File: src/rtl/freds_marquee.sv
// Item-code marquee: latches a 3-bit UPC on load and drives NUM_DIGITS seven-segment digits with the item name.
// Names longer than NUM_DIGITS scroll left circularly. Optional macro STOLEN_BLINK_EN blinks stolen items.
package freds_marquee_pkg;
  localparam logic [6:0] G_A = 7'b1110111, G_B = 7'b1111100, G_C = 7'b0111001, G_D = 7'b1011110;
  localparam logic [6:0] G_E = 7'b1111001, G_F = 7'b1110001, G_G = 7'b1101111, G_H = 7'b1110100;
  localparam logic [6:0] G_I = 7'b0010000, G_L = 7'b0111000, G_P = 7'b1110011, G_R = 7'b1010000;
  localparam logic [6:0] G_S = 7'b1101101, G_BLANK = 7'b0000000, G_DASH = 7'b1000000;

  // Zero length marks an undefined code.
  function automatic logic [2:0] word_len(input logic [2:0] code);
    case (code)
      3'd0:    word_len = 3'd3;
      3'd1:    word_len = 3'd5;
      3'd3:    word_len = 3'd4;
      3'd4:    word_len = 3'd6;
      3'd5:    word_len = 3'd3;
      3'd6:    word_len = 3'd4;
      default: word_len = 3'd0;
    endcase
  endfunction

  function automatic logic code_valid(input logic [2:0] code);
    code_valid = (word_len(code) != 3'd0);
  endfunction

  // Indices past the end of the word (including the scroll gap) read as blank.
  function automatic logic [6:0] word_char(input logic [2:0] code, input logic [2:0] idx);
    word_char = G_BLANK;
    case (code)
      3'd0: case (idx) 3'd0: word_char = G_B; 3'd1: word_char = G_E; 3'd2: word_char = G_D;
              default: word_char = G_BLANK; endcase
      3'd1: case (idx) 3'd0: word_char = G_A; 3'd1: word_char = G_P; 3'd2: word_char = G_P;
              3'd3: word_char = G_L; 3'd4: word_char = G_E; default: word_char = G_BLANK; endcase
      3'd3: case (idx) 3'd0: word_char = G_B; 3'd1: word_char = G_E; 3'd2: word_char = G_E;
              3'd3: word_char = G_F; default: word_char = G_BLANK; endcase
      3'd4: case (idx) 3'd0: word_char = G_F; 3'd1: word_char = G_R; 3'd2: word_char = G_I;
              3'd3: word_char = G_D; 3'd4: word_char = G_G; 3'd5: word_char = G_E;
              default: word_char = G_BLANK; endcase
      3'd5: case (idx) 3'd0: word_char = G_C; 3'd1: word_char = G_A; 3'd2: word_char = G_R;
              default: word_char = G_BLANK; endcase
      3'd6: case (idx) 3'd0: word_char = G_F; 3'd1: word_char = G_I; 3'd2: word_char = G_S;
              3'd3: word_char = G_H; default: word_char = G_BLANK; endcase
      default: word_char = G_BLANK;
    endcase
  endfunction
endpackage

module freds_marquee_digit
  import freds_marquee_pkg::*;
#(
  parameter int K = 0
) (
  input  logic [2:0] code_i,
  input  logic [2:0] offset_i,
  input  logic       scroll_i,
  output logic [6:0] glyph_o
);
  logic [3:0] per_w;
  logic [3:0] idx_w;

  // offset < P and K < P whenever scrolling, so one subtraction is a full mod P.
  always_comb begin
    per_w = {1'b0, word_len(code_i)} + 4'd1;
    idx_w = {1'b0, offset_i} + 4'(K);
    if (scroll_i && idx_w >= per_w) idx_w = idx_w - per_w;
    glyph_o = code_valid(code_i) ? word_char(code_i, idx_w[2:0]) : G_DASH;
  end
endmodule

module freds_marquee
  import freds_marquee_pkg::*;
#(
  parameter int NUM_DIGITS = 4,
  parameter int SCROLL_DIV = 25000000,
  parameter int BLINK_DIV  = 12500000
) (
  input  logic                    clk,
  input  logic                    reset,
  input  logic                    load,
  input  logic [2:0]              upc,
  input  logic                    stolen,
  output logic [7*NUM_DIGITS-1:0] hex,
  output logic                    valid,
  output logic                    scrolling,
  output logic                    wrap
);
  localparam int DIV_W = (SCROLL_DIV > 1) ? $clog2(SCROLL_DIV) : 1;

  logic [2:0]       code_q, code_d;
  logic             loaded_q, loaded_d;
  logic [2:0]       offset_q, offset_d;
  logic [DIV_W-1:0] div_q, div_d;
  logic             wrap_d, valid_d, scroll_d, blank_d;
  logic             scroll_now;
  logic [7*NUM_DIGITS-1:0] hex_q, hex_d;
  logic             valid_q, scrolling_q, wrap_q;
  logic [NUM_DIGITS-1:0][6:0] glyph_w;

  always_comb begin
    code_d     = code_q;
    loaded_d   = loaded_q;
    offset_d   = offset_q;
    div_d      = div_q;
    wrap_d     = 1'b0;
    scroll_now = loaded_q && code_valid(code_q) && (int'(word_len(code_q)) > NUM_DIGITS);
    if (load) begin
      code_d   = upc;
      loaded_d = 1'b1;
      offset_d = 3'd0;
      div_d    = '0;
    end else if (scroll_now) begin
      if (div_q == DIV_W'(SCROLL_DIV - 1)) begin
        div_d = '0;
        // Sequence period is L+1, so the last offset equals L.
        if (offset_q == word_len(code_q)) begin
          offset_d = 3'd0;
          wrap_d   = 1'b1;
        end else begin
          offset_d = offset_q + 3'd1;
        end
      end else begin
        div_d = div_q + DIV_W'(1);
      end
    end
    valid_d  = loaded_d && code_valid(code_d);
    scroll_d = valid_d && (int'(word_len(code_d)) > NUM_DIGITS);
  end

  // Digit g is the g-th from the left, which lives in the MSB end of hex.
  for (genvar g = 0; g < NUM_DIGITS; g++) begin : g_dig
    freds_marquee_digit #(.K(g)) u_dig (
      .code_i  (code_d),
      .offset_i(offset_d),
      .scroll_i(scroll_d),
      .glyph_o (glyph_w[NUM_DIGITS-1-g])
    );
  end

`ifdef STOLEN_BLINK_EN
  localparam int BLK_W = (BLINK_DIV > 1) ? $clog2(BLINK_DIV) : 1;
  logic [BLK_W-1:0] blk_cnt_q, blk_cnt_d;
  logic             blk_off_q, blk_off_d;
  logic             stolen_q, stolen_d;

  always_comb begin
    stolen_d  = load ? stolen : stolen_q;
    blk_cnt_d = blk_cnt_q;
    blk_off_d = blk_off_q;
    if (load) begin
      blk_cnt_d = '0;
      blk_off_d = 1'b0;
    end else if (blk_cnt_q == BLK_W'(BLINK_DIV - 1)) begin
      blk_cnt_d = '0;
      blk_off_d = ~blk_off_q;
    end else begin
      blk_cnt_d = blk_cnt_q + BLK_W'(1);
    end
    blank_d = blk_off_d && stolen_d && valid_d;
  end

  always_ff @(posedge clk) begin
    if (reset) begin
      blk_cnt_q <= '0;
      blk_off_q <= 1'b0;
      stolen_q  <= 1'b0;
    end else begin
      blk_cnt_q <= blk_cnt_d;
      blk_off_q <= blk_off_d;
      stolen_q  <= stolen_d;
    end
  end
`else
  logic unused_blink;
  assign unused_blink = ^{stolen, 32'(BLINK_DIV)};
  assign blank_d = 1'b0;
`endif

  assign hex_d = (loaded_d && !blank_d) ? glyph_w : '0;

  always_ff @(posedge clk) begin
    if (reset) begin
      code_q      <= 3'd0;
      loaded_q    <= 1'b0;
      offset_q    <= 3'd0;
      div_q       <= '0;
      hex_q       <= '0;
      valid_q     <= 1'b0;
      scrolling_q <= 1'b0;
      wrap_q      <= 1'b0;
    end else begin
      code_q      <= code_d;
      loaded_q    <= loaded_d;
      offset_q    <= offset_d;
      div_q       <= div_d;
      hex_q       <= hex_d;
      valid_q     <= valid_d;
      scrolling_q <= scroll_d;
      wrap_q      <= wrap_d;
    end
  end

  assign hex       = hex_q;
  assign valid     = valid_q;
  assign scrolling = scrolling_q;
  assign wrap      = wrap_q;
endmodule
File: config.mk
export PLATFORM = asap7
export DESIGN_NAME = freds_marquee
export DESIGN_NICKNAME = d
export VERILOG_FILES = /design/src/rtl/freds_marquee.sv
export SDC_FILE = /design/constraint.sdc
export NUM_CORES = 1
export LEC_CHECK = 0
export BUFFER_PORTS_ARGS = -buffer_cell BUFx2_ASAP7_75t_R
export CAP_MARGIN = 10
export CORE_UTILIZATION = 60
export CORNER = BC
export DETAILED_ROUTE_END_ITERATION = 7
export PLACE_DENSITY_LB_ADDON = 0.12
export SYNTH_ARGS = -nofsm -noshare
export SYNTH_HDL_FRONTEND = slang
export SYNTH_SLANG_ARGS = --single-unit
File: constraint.sdc
# times in ps, capacitances in fF
create_clock -name clk -period 590 [get_ports clk]
set_clock_uncertainty 15 [all_clocks]
set_input_delay 118 -clock clk [delete_from_list [all_inputs] [get_ports clk]]
set_output_delay 118 -clock clk [all_outputs]
set_load 10 [all_outputs]
==> flow_metrics.env, run 1 <==
export IMPL_syn_area_sq_um=67.2
export IMPL_holdWs_ps=28.8
export IMPL_cts_root_buf="BUFx2"
export IMPL_drt_vias_per_instance=7.66
export IMPL_drt_first_pass_iters=5
export IMPL_fp_dieW_microns=12.6
export IMPL_fin_crit_sh_pct=89.6
export IMPL_synth_area_leader_cell="DFFHQNx1"
export IMPL_clk_latency_ps=49
export IMPL_yosysSeqAreaShare_pct=27.3
export IMPL_worstSetupEndpoint="hex[20]$_SDFF_PP0_"
export IMPL_nets=593
export IMPL_post_drt_wl_per_cell_microns=1.99
export IMPL_fp_row_count=38
export IMPL_layout_drive_gt1_share_pct=35.2
export IMPL_die_y_microns=12.6
export IMPL_synth_top_area_share_pct=27.3
export IMPL_cap_violations=0
export IMPL_cts_num_sinks=63
export IMPL_drc_errors=0
export IMPL_finalMaxSlewViolations=0
export IMPL_max_freq_mhz=1890
export IMPL_path_cells="XNOR2x1 -> OR5x1 -> OR3x2 -> OA21x2 -> OAI21x1 -> INVx1 -> FAx1 -> OR2x2 -> AO21x1 -> NOR2x1 -> XNOR2x2 -> AND2x2 -> AND3x1 -> OA21x2 -> OR4x1 -> OA21x2"
export IMPL_critPathSlowestCell="DFFHQNx1"
export IMPL_overflow=0
export IMPL_path_clk_slew_ps=28
export IMPL_syn_num_nets=580
export IMPL_holdBufCountCts=0
export IMPL_grt_pass1_vias=4524
export IMPL_worstPathRequired_ps=622
export IMPL_wl_mm=1.32
export IMPL_cp_start_kind="flop"
export IMPL_yosysWarningCount=1
export IMPL_regArea_sq_um=18.4
export IMPL_cp_buffers_inverters=1
export IMPL_post_cts_resize_count=0
export IMPL_reg2reg_depth=16
export IMPL_crit_top_cell="OA21x2"
export IMPL_grt_pass1_wl_mm=2.13
export IMPL_status="finished, final reports clean"
export IMPL_htreeDepth=3
export IMPL_grt_usage_pct=10.1
export IMPL_num_antenna_cells=0
export IMPL_path_delay_family="simple AND/OR/NAND/NOR gates"
export IMPL_syn_to_final_growth_pct=6.62
export IMPL_hp_class="reg -> reg"
export IMPL_rsz0062_at_grt="no"
export IMPL_core_area_sq_um=108
export IMPL_worst_slew_pin_slew_ps=94.4
export IMPL_ir_drop_mv=3.87
export IMPL_cts_setup_buffers=0
export IMPL_final_hold_violation_count=0
export IMPL_tns_ps=0
export IMPL_io_pins=38
export IMPL_r2r_end="hex[20]$_SDFF_PP0_"
export IMPL_gp_congestion=0.559
export IMPL_synth_area_leaders="DFFHQNx1 27%, OA21x2 8.2%, AO21x1 6.5%, AND3x1 5.1%, NAND2x1 4.8%"
export IMPL_port_buffers=36
export IMPL_critPathLaunch="code_q[2]$_SDFF_PP0_"
export IMPL_slowest_delay_ps=60
export IMPL_path_max_fanout=11
export IMPL_path_class="reg -> reg"
export IMPL_netlist_instances=567
export IMPL_grt_max_degree=26
export IMPL_reg2reg_from="code_q[2]$_SDFF_PP0_"
export IMPL_nFillCells=599
export IMPL_p_leak_nw=47.7
export IMPL_synth_cell_types=41
export IMPL_end_kind="flop"
export IMPL_ff2ff_setup_slack_ps=61
export IMPL_cts_buffers=9
export IMPL_drtIter0Drc=151
export IMPL_via_count=5062
export IMPL_drtAntennaViolNets=0
export IMPL_setup_viol=0
export IMPL_cts_tree="done"
export IMPL_period_minus_slack_ps=529
export IMPL_synth_seq_cells=63
export IMPL_worstPathArrival_ps=561
export IMPL_path_depth=16
export IMPL_dp_hpwl_microns=977
export IMPL_die_area_sq_um=158
export IMPL_clockBufferDepth=2
export IMPL_powerDensity_nw_per_um2=6160
export IMPL_start_util_pct=62.2
export IMPL_avgSynthCellArea_sq_um=0.118
export IMPL_relSlewSlack_pct=70.5
export IMPL_multiInputGateArea_sq_um=42.8
[cell type report]
type	instances	area share, %
sequential	63	25.7
inverter	65	4.09
tap	76	3.09
timing repair buffer	36	3.66
multi-input combinational	405	59.8
clock buffer	14	3.11
clock inverter	2	0.590
[synthesized netlist by cell type, drive strengths merged]
| library cell | n |
|---|---|
| AOI211 | 2 |
| OA211 | 10 |
| OA31 | 6 |
| AO22 | 2 |
| XNOR2 | 10 |
| OR4 | 14 |
| BUF | 34 |
| OR5 | 9 |
| AND4 | 8 |
| OR2 | 22 |
| AO222 | 1 |
| AND5 | 3 |
| OA21 | 54 |
| FA | 6 |
| NOR2 | 21 |
| XOR2 | 2 |
| AO31 | 2 |
| NAND2 | 37 |
| OR3 | 16 |
| OA22 | 2 |
| AND2 | 36 |
| AO221 | 8 |
| INV | 65 |
| AO32 | 16 |
| NOR3 | 5 |
| AOI21 | 10 |
| DFFHQN | 63 |
| OAI21 | 9 |
| AO211 | 3 |
| AND3 | 40 |
| AO21 | 51 |
[layout by cell type, fill, tap and decap left out, types with 9 or more instances in the layout]
cell type	netlist	layout
AO32x1	16	16
NAND2x1	37	37
OR5x1	9	9
OAI21x1	9	9
INVx1	61	61
OR2x2	22	22
AND2x2	33	33
OR3x1	15	15
NOR2x1	21	21
OA211x2	10	10
AOI21x1	10	10
OA21x2	54	54
AO21x1	50	50
XNOR2x2	9	9
BUFx2	27	45
AND3x1	39	39
OR4x1	14	14
DFFHQNx1	63	63
[cell families (layout without fill, tap and decap cells)]
logic type	count (synthesis)	in the layout	synth area share, %
AND/OR/NAND/NOR	211	211	29.3
AO/OA/AOI/OAI	176	176	29.7
buffers and inverters	99	117	8.90
flip-flops	63	63	27.3
XOR/XNOR	12	12	2.89
adder cells (fa/ha/maj)	6	6	1.82
[worst reg2reg max path, stage delays in order, from the launching register on]
cell,delay (ps)
DFFHQNx1,60
XNOR2x1,30
OR5x1,43
OR3x2,33
OA21x2,26
OAI21x1,37
INVx1,38
FAx1,40
OR2x2,22
AO21x1,27
NOR2x1,18
XNOR2x2,34
AND2x2,26
AND3x1,18
OA21x2,18
OR4x1,25
OA21x2,18
[state kept, by name, summed over array words and instances (netlist names)]
signal,count
hex,28
wrap,1
code_q,3
loaded_q,1
offset_q,3
scrolling,1
valid,1
div_q,25
[metal layers]
layer,vias to the layer above,track usage (%),routed length (microns)
M3,350,19.3,616
M4,31,2.81,150
M5,3,3.05,30
M7,-,0,0
M6,0,0,3
M2,2668,24.3,513
M1,2010,-,-
[report_power, final]
part	switching [W]	leakage, nW	total (W)	internal (W)
Sequential	0.00000287	10.3	0.000172	0.000169
Combinational	0.0000596	35.3	0.0000991	0.0000395
Clock	0.0000679	2.17	0.000171	0.000103
[how the worst min path moves through the flow]
stage | from | to | slack [ps] | depth (start not counted)
4_1_cts | div_q[14]$_SDFFE_PP0P_ | div_q[14]$_SDFFE_PP0P_ | 28 | 1
6_report | div_q[14]$_SDFFE_PP0P_ | div_q[14]$_SDFFE_PP0P_ | 29 | 1
5_1_grt | div_q[14]$_SDFFE_PP0P_ | div_q[14]$_SDFFE_PP0P_ | 30 | 1
3_3_place_gp | div_q[14]$_SDFFE_PP0P_ | div_q[14]$_SDFFE_PP0P_ | 25 | 1
3_5_place_dp | div_q[14]$_SDFFE_PP0P_ | div_q[14]$_SDFFE_PP0P_ | 27 | 1
2_1_floorplan | div_q[14]$_SDFFE_PP0P_ | div_q[14]$_SDFFE_PP0P_ | 23 | 1
[stage by stage]
step	instances	total power, W	cell area [sq um]	setup slack, ps	util [%]
6_report	661	0.000441	71.6	61.2	66.3
5_1_grt	661	0.000452	71.6	44.5	66.3
4_1_cts	661	0.000443	71.6	66.1	66.3
3_5_place_dp	645	0.000277	69.0	51.7	63.8
3_3_place_gp	645	0.000277	69.0	54.2	63.8
2_1_floorplan	567	0.000267	67.2	85.5	-
No activity file was read; power rests on OpenSTA's default activity.
==> run 2, diff against run 1 <==
- CORE_UTILIZATION: 60 -> 61
==> run 2 against run 1 <==
  * Flip-flop and latch count did not move
  * Core utilization rose by 0.10 points
  * Register-to-register slack improved by 5 ps
  * Largest power group unchanged
  * Worst hold slack got worse by 1.5 ps
  * Cell count rose by 0.15%
  * Count of clock-buffer cells in the layout fell by 2
  * Routed wire length rose by 3.9%
  * Via count rose by 2.7%
  * Global-route usage rose by 0.90 points
  * Highest routed layer unchanged
  * Clock power fell by 18%
  * Critical path depth did not move
  * Critical path type unchanged
  * Die area fell by 1.4%
==> flow_metrics.env, run 2 (synthesized netlist as in run 1, its figures left out) <==
export IMPL_cts_buffers=9
export IMPL_syn_to_final_growth_pct=5.69
export IMPL_grt_pass1_vias=4558
export IMPL_relSlewSlack_pct=69.2
export IMPL_holdBufCountCts=0
export IMPL_path_clk_slew_ps=27
export IMPL_htreeDepth=3
export IMPL_final_hold_violation_count=0
export IMPL_reg2reg_depth=16
export IMPL_via_count=5199
export IMPL_hp_class="reg -> reg"
export IMPL_die_y_microns=12.5
export IMPL_drtAntennaViolNets=0
export IMPL_post_drt_wl_per_cell_microns=2.06
export IMPL_largest_reg_flops=28
export IMPL_fp_row_count=38
export IMPL_cts_tree="done"
export IMPL_rsz0062_at_grt="no"
export IMPL_dp_hpwl_mm=1.01
export IMPL_num_antenna_cells=0
export IMPL_port_buffers=36
export IMPL_reg2reg_from="code_q[2]$_SDFF_PP0_"
export IMPL_cts_root_buf="BUFx2"
export IMPL_status="finished, final reports clean"
export IMPL_path_class="reg -> reg"
export IMPL_io_pins=38
export IMPL_tns_ps=0
export IMPL_clockBufferDepth=2
export IMPL_cts_setup_buffers=0
export IMPL_path_max_fanout=11
export IMPL_final_cell_mix="63 x DFFHQNx1, 61 x INVx1, 54 x OA21x2, 50 x AO21x1, 45 x BUFx2"
export IMPL_cp_start_kind="flop"
export IMPL_period_minus_slack_ps=524
export IMPL_nets=594
export IMPL_drtIter0Drc=127
export IMPL_worstPathRequired_ps=626
export IMPL_wl_m4_microns=174
export IMPL_min_from="div_q[14]$_SDFFE_PP0P_"
export IMPL_nFillCells=606
export IMPL_grt_usage_pct=11.0
export IMPL_gp_congestion=0.597
export IMPL_die_area_sq_um=156
export IMPL_final_core_utilization_pct=66.4
export IMPL_drt_m2_wl_microns=514
export IMPL_drc_errors=0
export IMPL_max_freq_mhz=1910
export IMPL_layout_drive_gt1_share_pct=35.3
export IMPL_finalMaxSlewViolations=0
export IMPL_grt_max_degree=26
export IMPL_final_cell_area_sq_um=71.0
export IMPL_start_util_pct=62.8
export IMPL_powerDensity_nw_per_um2=5790
export IMPL_total_power_w=0.000411
export IMPL_wl_mm=1.37
export IMPL_ff2ff_setup_slack_ps=66
export IMPL_ir_drop_mv=4.30
export IMPL_cap_violations=0
export IMPL_placed_area_sq_um=69.1
export IMPL_overflow=0
export IMPL_post_cts_resize_count=0
export IMPL_fin_crit_sh_pct=88.8
export IMPL_layout_commonest_cell="DFFHQNx1"
export IMPL_worst_slew_pin_slew_ps=98.6
export IMPL_grt_pass1_wl_mm=2.18
export IMPL_drt_vias_per_instance=7.85
export IMPL_end_kind="flop"
export IMPL_clk_latency_ps=50
export IMPL_core_area_sq_um=107
export IMPL_drt_first_pass_iters=4
export IMPL_r2r_end="hex[20]$_SDFF_PP0_"
export IMPL_routed_wl_m3_microns=621
export IMPL_worstPathArrival_ps=560
export IMPL_whs_endpoint="div_q[14]$_SDFFE_PP0P_"
export IMPL_p_leak_nw=47.2
export IMPL_min_path_cells=1
export IMPL_cts_num_sinks=63
export IMPL_fp_dieW_microns=12.5
export IMPL_setup_viol=0
## run 2: cell types whose count changed in the layout (fill, tap and decap cells not counted)
cell and change:
INVx5 -1, CKINVDCx5p33 -1, INVx6 +2, BUFx12 -1, BUFx24 -1, BUFx3 +1, INVx3 +2
## run 2: area by class of cell
| cell class | count | area, sq um | share of cell area, % |
|---|---|---|---|
| Clock inverter | 4 | 0.379 | 0.534 |
| Inverter | 65 | 2.93 | 4.13 |
| Clock buffer | 12 | 1.56 | 2.20 |
| Tap cell | 76 | 2.22 | 3.12 |
| Multi-Input combinational cell | 405 | 42.8 | 60.3 |
| Sequential cell | 63 | 18.4 | 25.9 |
| Timing Repair Buffer | 37 | 2.71 | 3.82 |
## run 2: through the flow
stage	instances	setup WS [ps]	hold WS, ps
after floorplan	567	85.5	23.4
after global placement	646	72.5	25.2
after detailed placement	646	70.2	25.7
after CTS	662	71.3	26.7
after global routing	662	48.6	28.7
final	662	66.0	27.3
## run 2: how the worst max path moves through the flow
stage,start,to,slack (ps),depth (start not counted)
5_1_grt,code_q[2]$_SDFF_PP0_,hex[6]$_SDFF_PP0_,49,16
4_1_cts,code_q[2]$_SDFF_PP0_,hex[20]$_SDFF_PP0_,71,16
2_1_floorplan,load,hex[6]$_SDFF_PP0_,86,18
6_report,code_q[2]$_SDFF_PP0_,hex[20]$_SDFF_PP0_,66,16
3_5_place_dp,code_q[2]$_SDFF_PP0_,hex[20]$_SDFF_PP0_,70,16
3_3_place_gp,code_q[2]$_SDFF_PP0_,hex[20]$_SDFF_PP0_,73,16
## run 2: where the power goes
part	internal [W]	switching, W	total (W)	leakage (nW)
Combinational	0.0000397	0.0000598	0.0000995	35.3
Sequential	0.000169	0.00000285	0.000172	10.3
Clock	0.0000709	0.0000687	0.000140	1.60
Total	0.000279	0.000131	0.000411	47.2
## run 2: routing by layer
metal	track usage, %	up-vias	part of all wire, %
M3	20.3	382	45
M4	2.80	42	13
M2	26.8	2756	38
M6	0	0	0.29
M5	4.14	6	3.7
M1	-	2013	-
M7	0	-	0
## run 2: worst max-delay path, stage by stage (launching register included)
cell      delay, ps
DFFHQNx1         58
XNOR2x1          28
OR5x1            42
OR3x2            33
OA21x2           28
OAI21x1          37
INVx1            37
FAx1             39
OR2x2            21
AO21x1           27
NOR2x1           17
XNOR2x2          34
AND2x2           25
AND3x1           19
OA21x2           18
OR4x1            25
OA21x2           17
==> run 3, diff against run 2 <==
- CAP_MARGIN: 10 -> unset
- CORE_UTILIZATION: 61 -> 65
- clock period: 590 -> 616 ps (I/O delays scaled with it)
==> run 3 against run 2 <==
  * Combinational power down 4.5%
  * Setup slack better by 18 ps
  * Core utilization up 4.2 points
  * Critical path type unchanged
==> flow_metrics.env, run 3 (synthesized netlist as in run 1, its figures left out) <==
export IMPL_htreeDepth=3
export IMPL_num_antenna_cells=0
export IMPL_grt_pass1_vias=4565
export IMPL_clk_latency_ps=49
export IMPL_fp_dieW_microns=12.2
export IMPL_rsz0062_at_grt="no"
export IMPL_drt_vias_per_instance=7.92
export IMPL_die_area_sq_um=148
export IMPL_max_freq_mhz=1880
export IMPL_swShare_pct=30.3
export IMPL_cts_num_sinks=63
export IMPL_drtAntennaViolNets=0
export IMPL_routed_wl_m3_microns=620
export IMPL_syn_to_final_growth_pct=5.99
export IMPL_fin_crit_sh_pct=86.4
export IMPL_drt_m2_wl_microns=488
export IMPL_whs_endpoint="div_q[14]$_SDFFE_PP0P_"
export IMPL_cts_setup_buffers=0
export IMPL_layout_drive_gt1_share_pct=35.2
export IMPL_cts_buffers=9
export IMPL_port_buffers=36
export IMPL_cts_root_buf="BUFx2"
export IMPL_cap_violations=0
export IMPL_die_y_microns=12.2
export IMPL_hp_class="reg -> reg"
export IMPL_intPower_w=0.000288
export IMPL_dp_hpwl_microns=962
export IMPL_via_count=5221
export IMPL_wl_mm=1.30
export IMPL_grt_max_degree=26
export IMPL_worst_slew_pin_slew_ps=96.4
export IMPL_drt_first_pass_iters=4
export IMPL_status="finished, final reports clean"
export IMPL_drtIter0Drc=166
export IMPL_setup_viol=0
export IMPL_ff2ff_setup_slack_ps=84
export IMPL_period_minus_slack_ps=532
export IMPL_clock_power_share_pct=37.2
export IMPL_fp_row_count=37
export IMPL_total_power_w=0.000413
export IMPL_reg2reg_depth=16
export IMPL_worstPathArrival_ps=564
export IMPL_io_pins=38
export IMPL_p_leak_nw=47.6
export IMPL_post_cts_resize_count=0
export IMPL_largest_reg_flops=28
export IMPL_min_path_cells=1
export IMPL_combinationalPowerShare_pct=23.0
export IMPL_power_frac_seq_pct=39.8
export IMPL_powerDensity_nw_per_um2=5810
export IMPL_grt_pass1_wl_mm=2.13
export IMPL_core_area_sq_um=101
export IMPL_nFillCells=540
export IMPL_tns_ps=0
export IMPL_min_from="div_q[14]$_SDFFE_PP0P_"
export IMPL_grt_usage_pct=10.8
export IMPL_path_max_fanout=11
export IMPL_final_hold_violation_count=0
export IMPL_r2r_end="hex[20]$_SDFF_PP0_"
export IMPL_cts_tree="done"
export IMPL_path_class="reg -> reg"
export IMPL_drc_errors=0
export IMPL_relSlewSlack_pct=69.9
export IMPL_power_switching_w=0.000125
export IMPL_clockBufferDepth=2
export IMPL_finalMaxSlewViolations=0
export IMPL_nets=593
export IMPL_overflow=0
export IMPL_holdBufCountCts=0
export IMPL_start_util_pct=66.6
export IMPL_final_cell_mix="63 x DFFHQNx1, 61 x INVx1, 54 x OA21x2, 50 x AO21x1, 45 x BUFx2"
export IMPL_reg2reg_from="code_q[2]$_SDFF_PP0_"
export IMPL_path_clk_slew_ps=31
export IMPL_cp_start_kind="flop"
export IMPL_post_drt_wl_per_cell_microns=1.98
export IMPL_layout_commonest_cell="DFFHQNx1"
export IMPL_worstPathRequired_ps=648
export IMPL_ir_drop_mv=3.16
export IMPL_end_kind="flop"
export IMPL_gp_congestion=0.573
export IMPL_wl_m4_microns=166
-- run 3: cell types whose count changed in the layout (fill, tap and decap cells not counted) --
cell	before	now
INVx3	2	1
BUFx3	1	0
INVx6	2	1
INVx5	0	1
BUFx24	1	2
-- run 3: area by class of cell --
class / instances / area (sq um) / share of cell area, %
tap: 74 / 2.16 / 3.03
inverter: 65 / 2.93 / 4.12
timing repair buffer: 36 / 2.62 / 3.69
clock buffer: 13 / 2.00 / 2.81
clock inverter: 3 / 0.292 / 0.410
multi-input combinational: 405 / 42.8 / 60.1
sequential: 63 / 18.4 / 25.8
-- run 3: how the worst max path moves through the flow --
stage                                     from                  to  slack [ps]  depth (start not counted)
after detailed placement                  load   hex[6]$_SDFF_PP0_          74                         17
after CTS                 code_q[2]$_SDFF_PP0_  hex[20]$_SDFF_PP0_          90                         16
final                     code_q[2]$_SDFF_PP0_  hex[20]$_SDFF_PP0_          84                         16
after global routing      code_q[2]$_SDFF_PP0_  hex[20]$_SDFF_PP0_          71                         16
after global placement                    load  hex[20]$_SDFF_PP0_          75                         17
after floorplan                           load   hex[6]$_SDFF_PP0_         106                         18
-- run 3: worst max-delay path, cell delays in order (launching register included) --
cell and delay (ps):
DFFHQNx1 61, XNOR2x1 28, OR5x1 42, OR3x2 33
OA21x2 25, OAI21x1 36, INVx1 38, FAx1 40
OR2x2 21, AO21x1 27, NOR2x1 17, XNOR2x2 34
AND2x2 25, AND3x1 19, OA21x2 18, OR4x1 25
OA21x2 17
-- run 3: power groups by stage --
stage / Sequential [W] / Combinational [W] / Clock [W]
after detailed placement: 0.000171 / 0.0000946 / 0
after floorplan: 0.000170 / 0.0000859 / 0
after global routing: 0.000165 / 0.0000980 / 0.000160
after CTS: 0.000165 / 0.0000947 / 0.000155
after global placement: 0.000171 / 0.0000942 / 0
final: 0.000164 / 0.0000950 / 0.000154
-- run 3: per-stage QoR --
step	setup WS (ps)	util, %	area (sq um)	std cells	hold slack (ps)
2_1_floorplan	106	-	67.2	567	23.4
3_3_place_gp	75.3	68.3	68.9	643	25.3
3_5_place_dp	73.8	68.3	68.9	643	26.6
4_1_cts	90.3	70.6	71.2	659	27.8
5_1_grt	70.8	70.6	71.2	659	30.3
6_report	84.1	70.6	71.2	659	27.9
-- run 3: per-layer routing --
metal / vias to the layer above / track usage, % / part of all wire [%]
M1: 2010 / - / -
M2: 2757 / 26.5 / 37
M3: 421 / 21.1 / 48
M4: 33 / 2.47 / 13
M5: 0 / 2.78 / 2.1
M6: 0 / 0 / 0
M7: - / 0 / 0
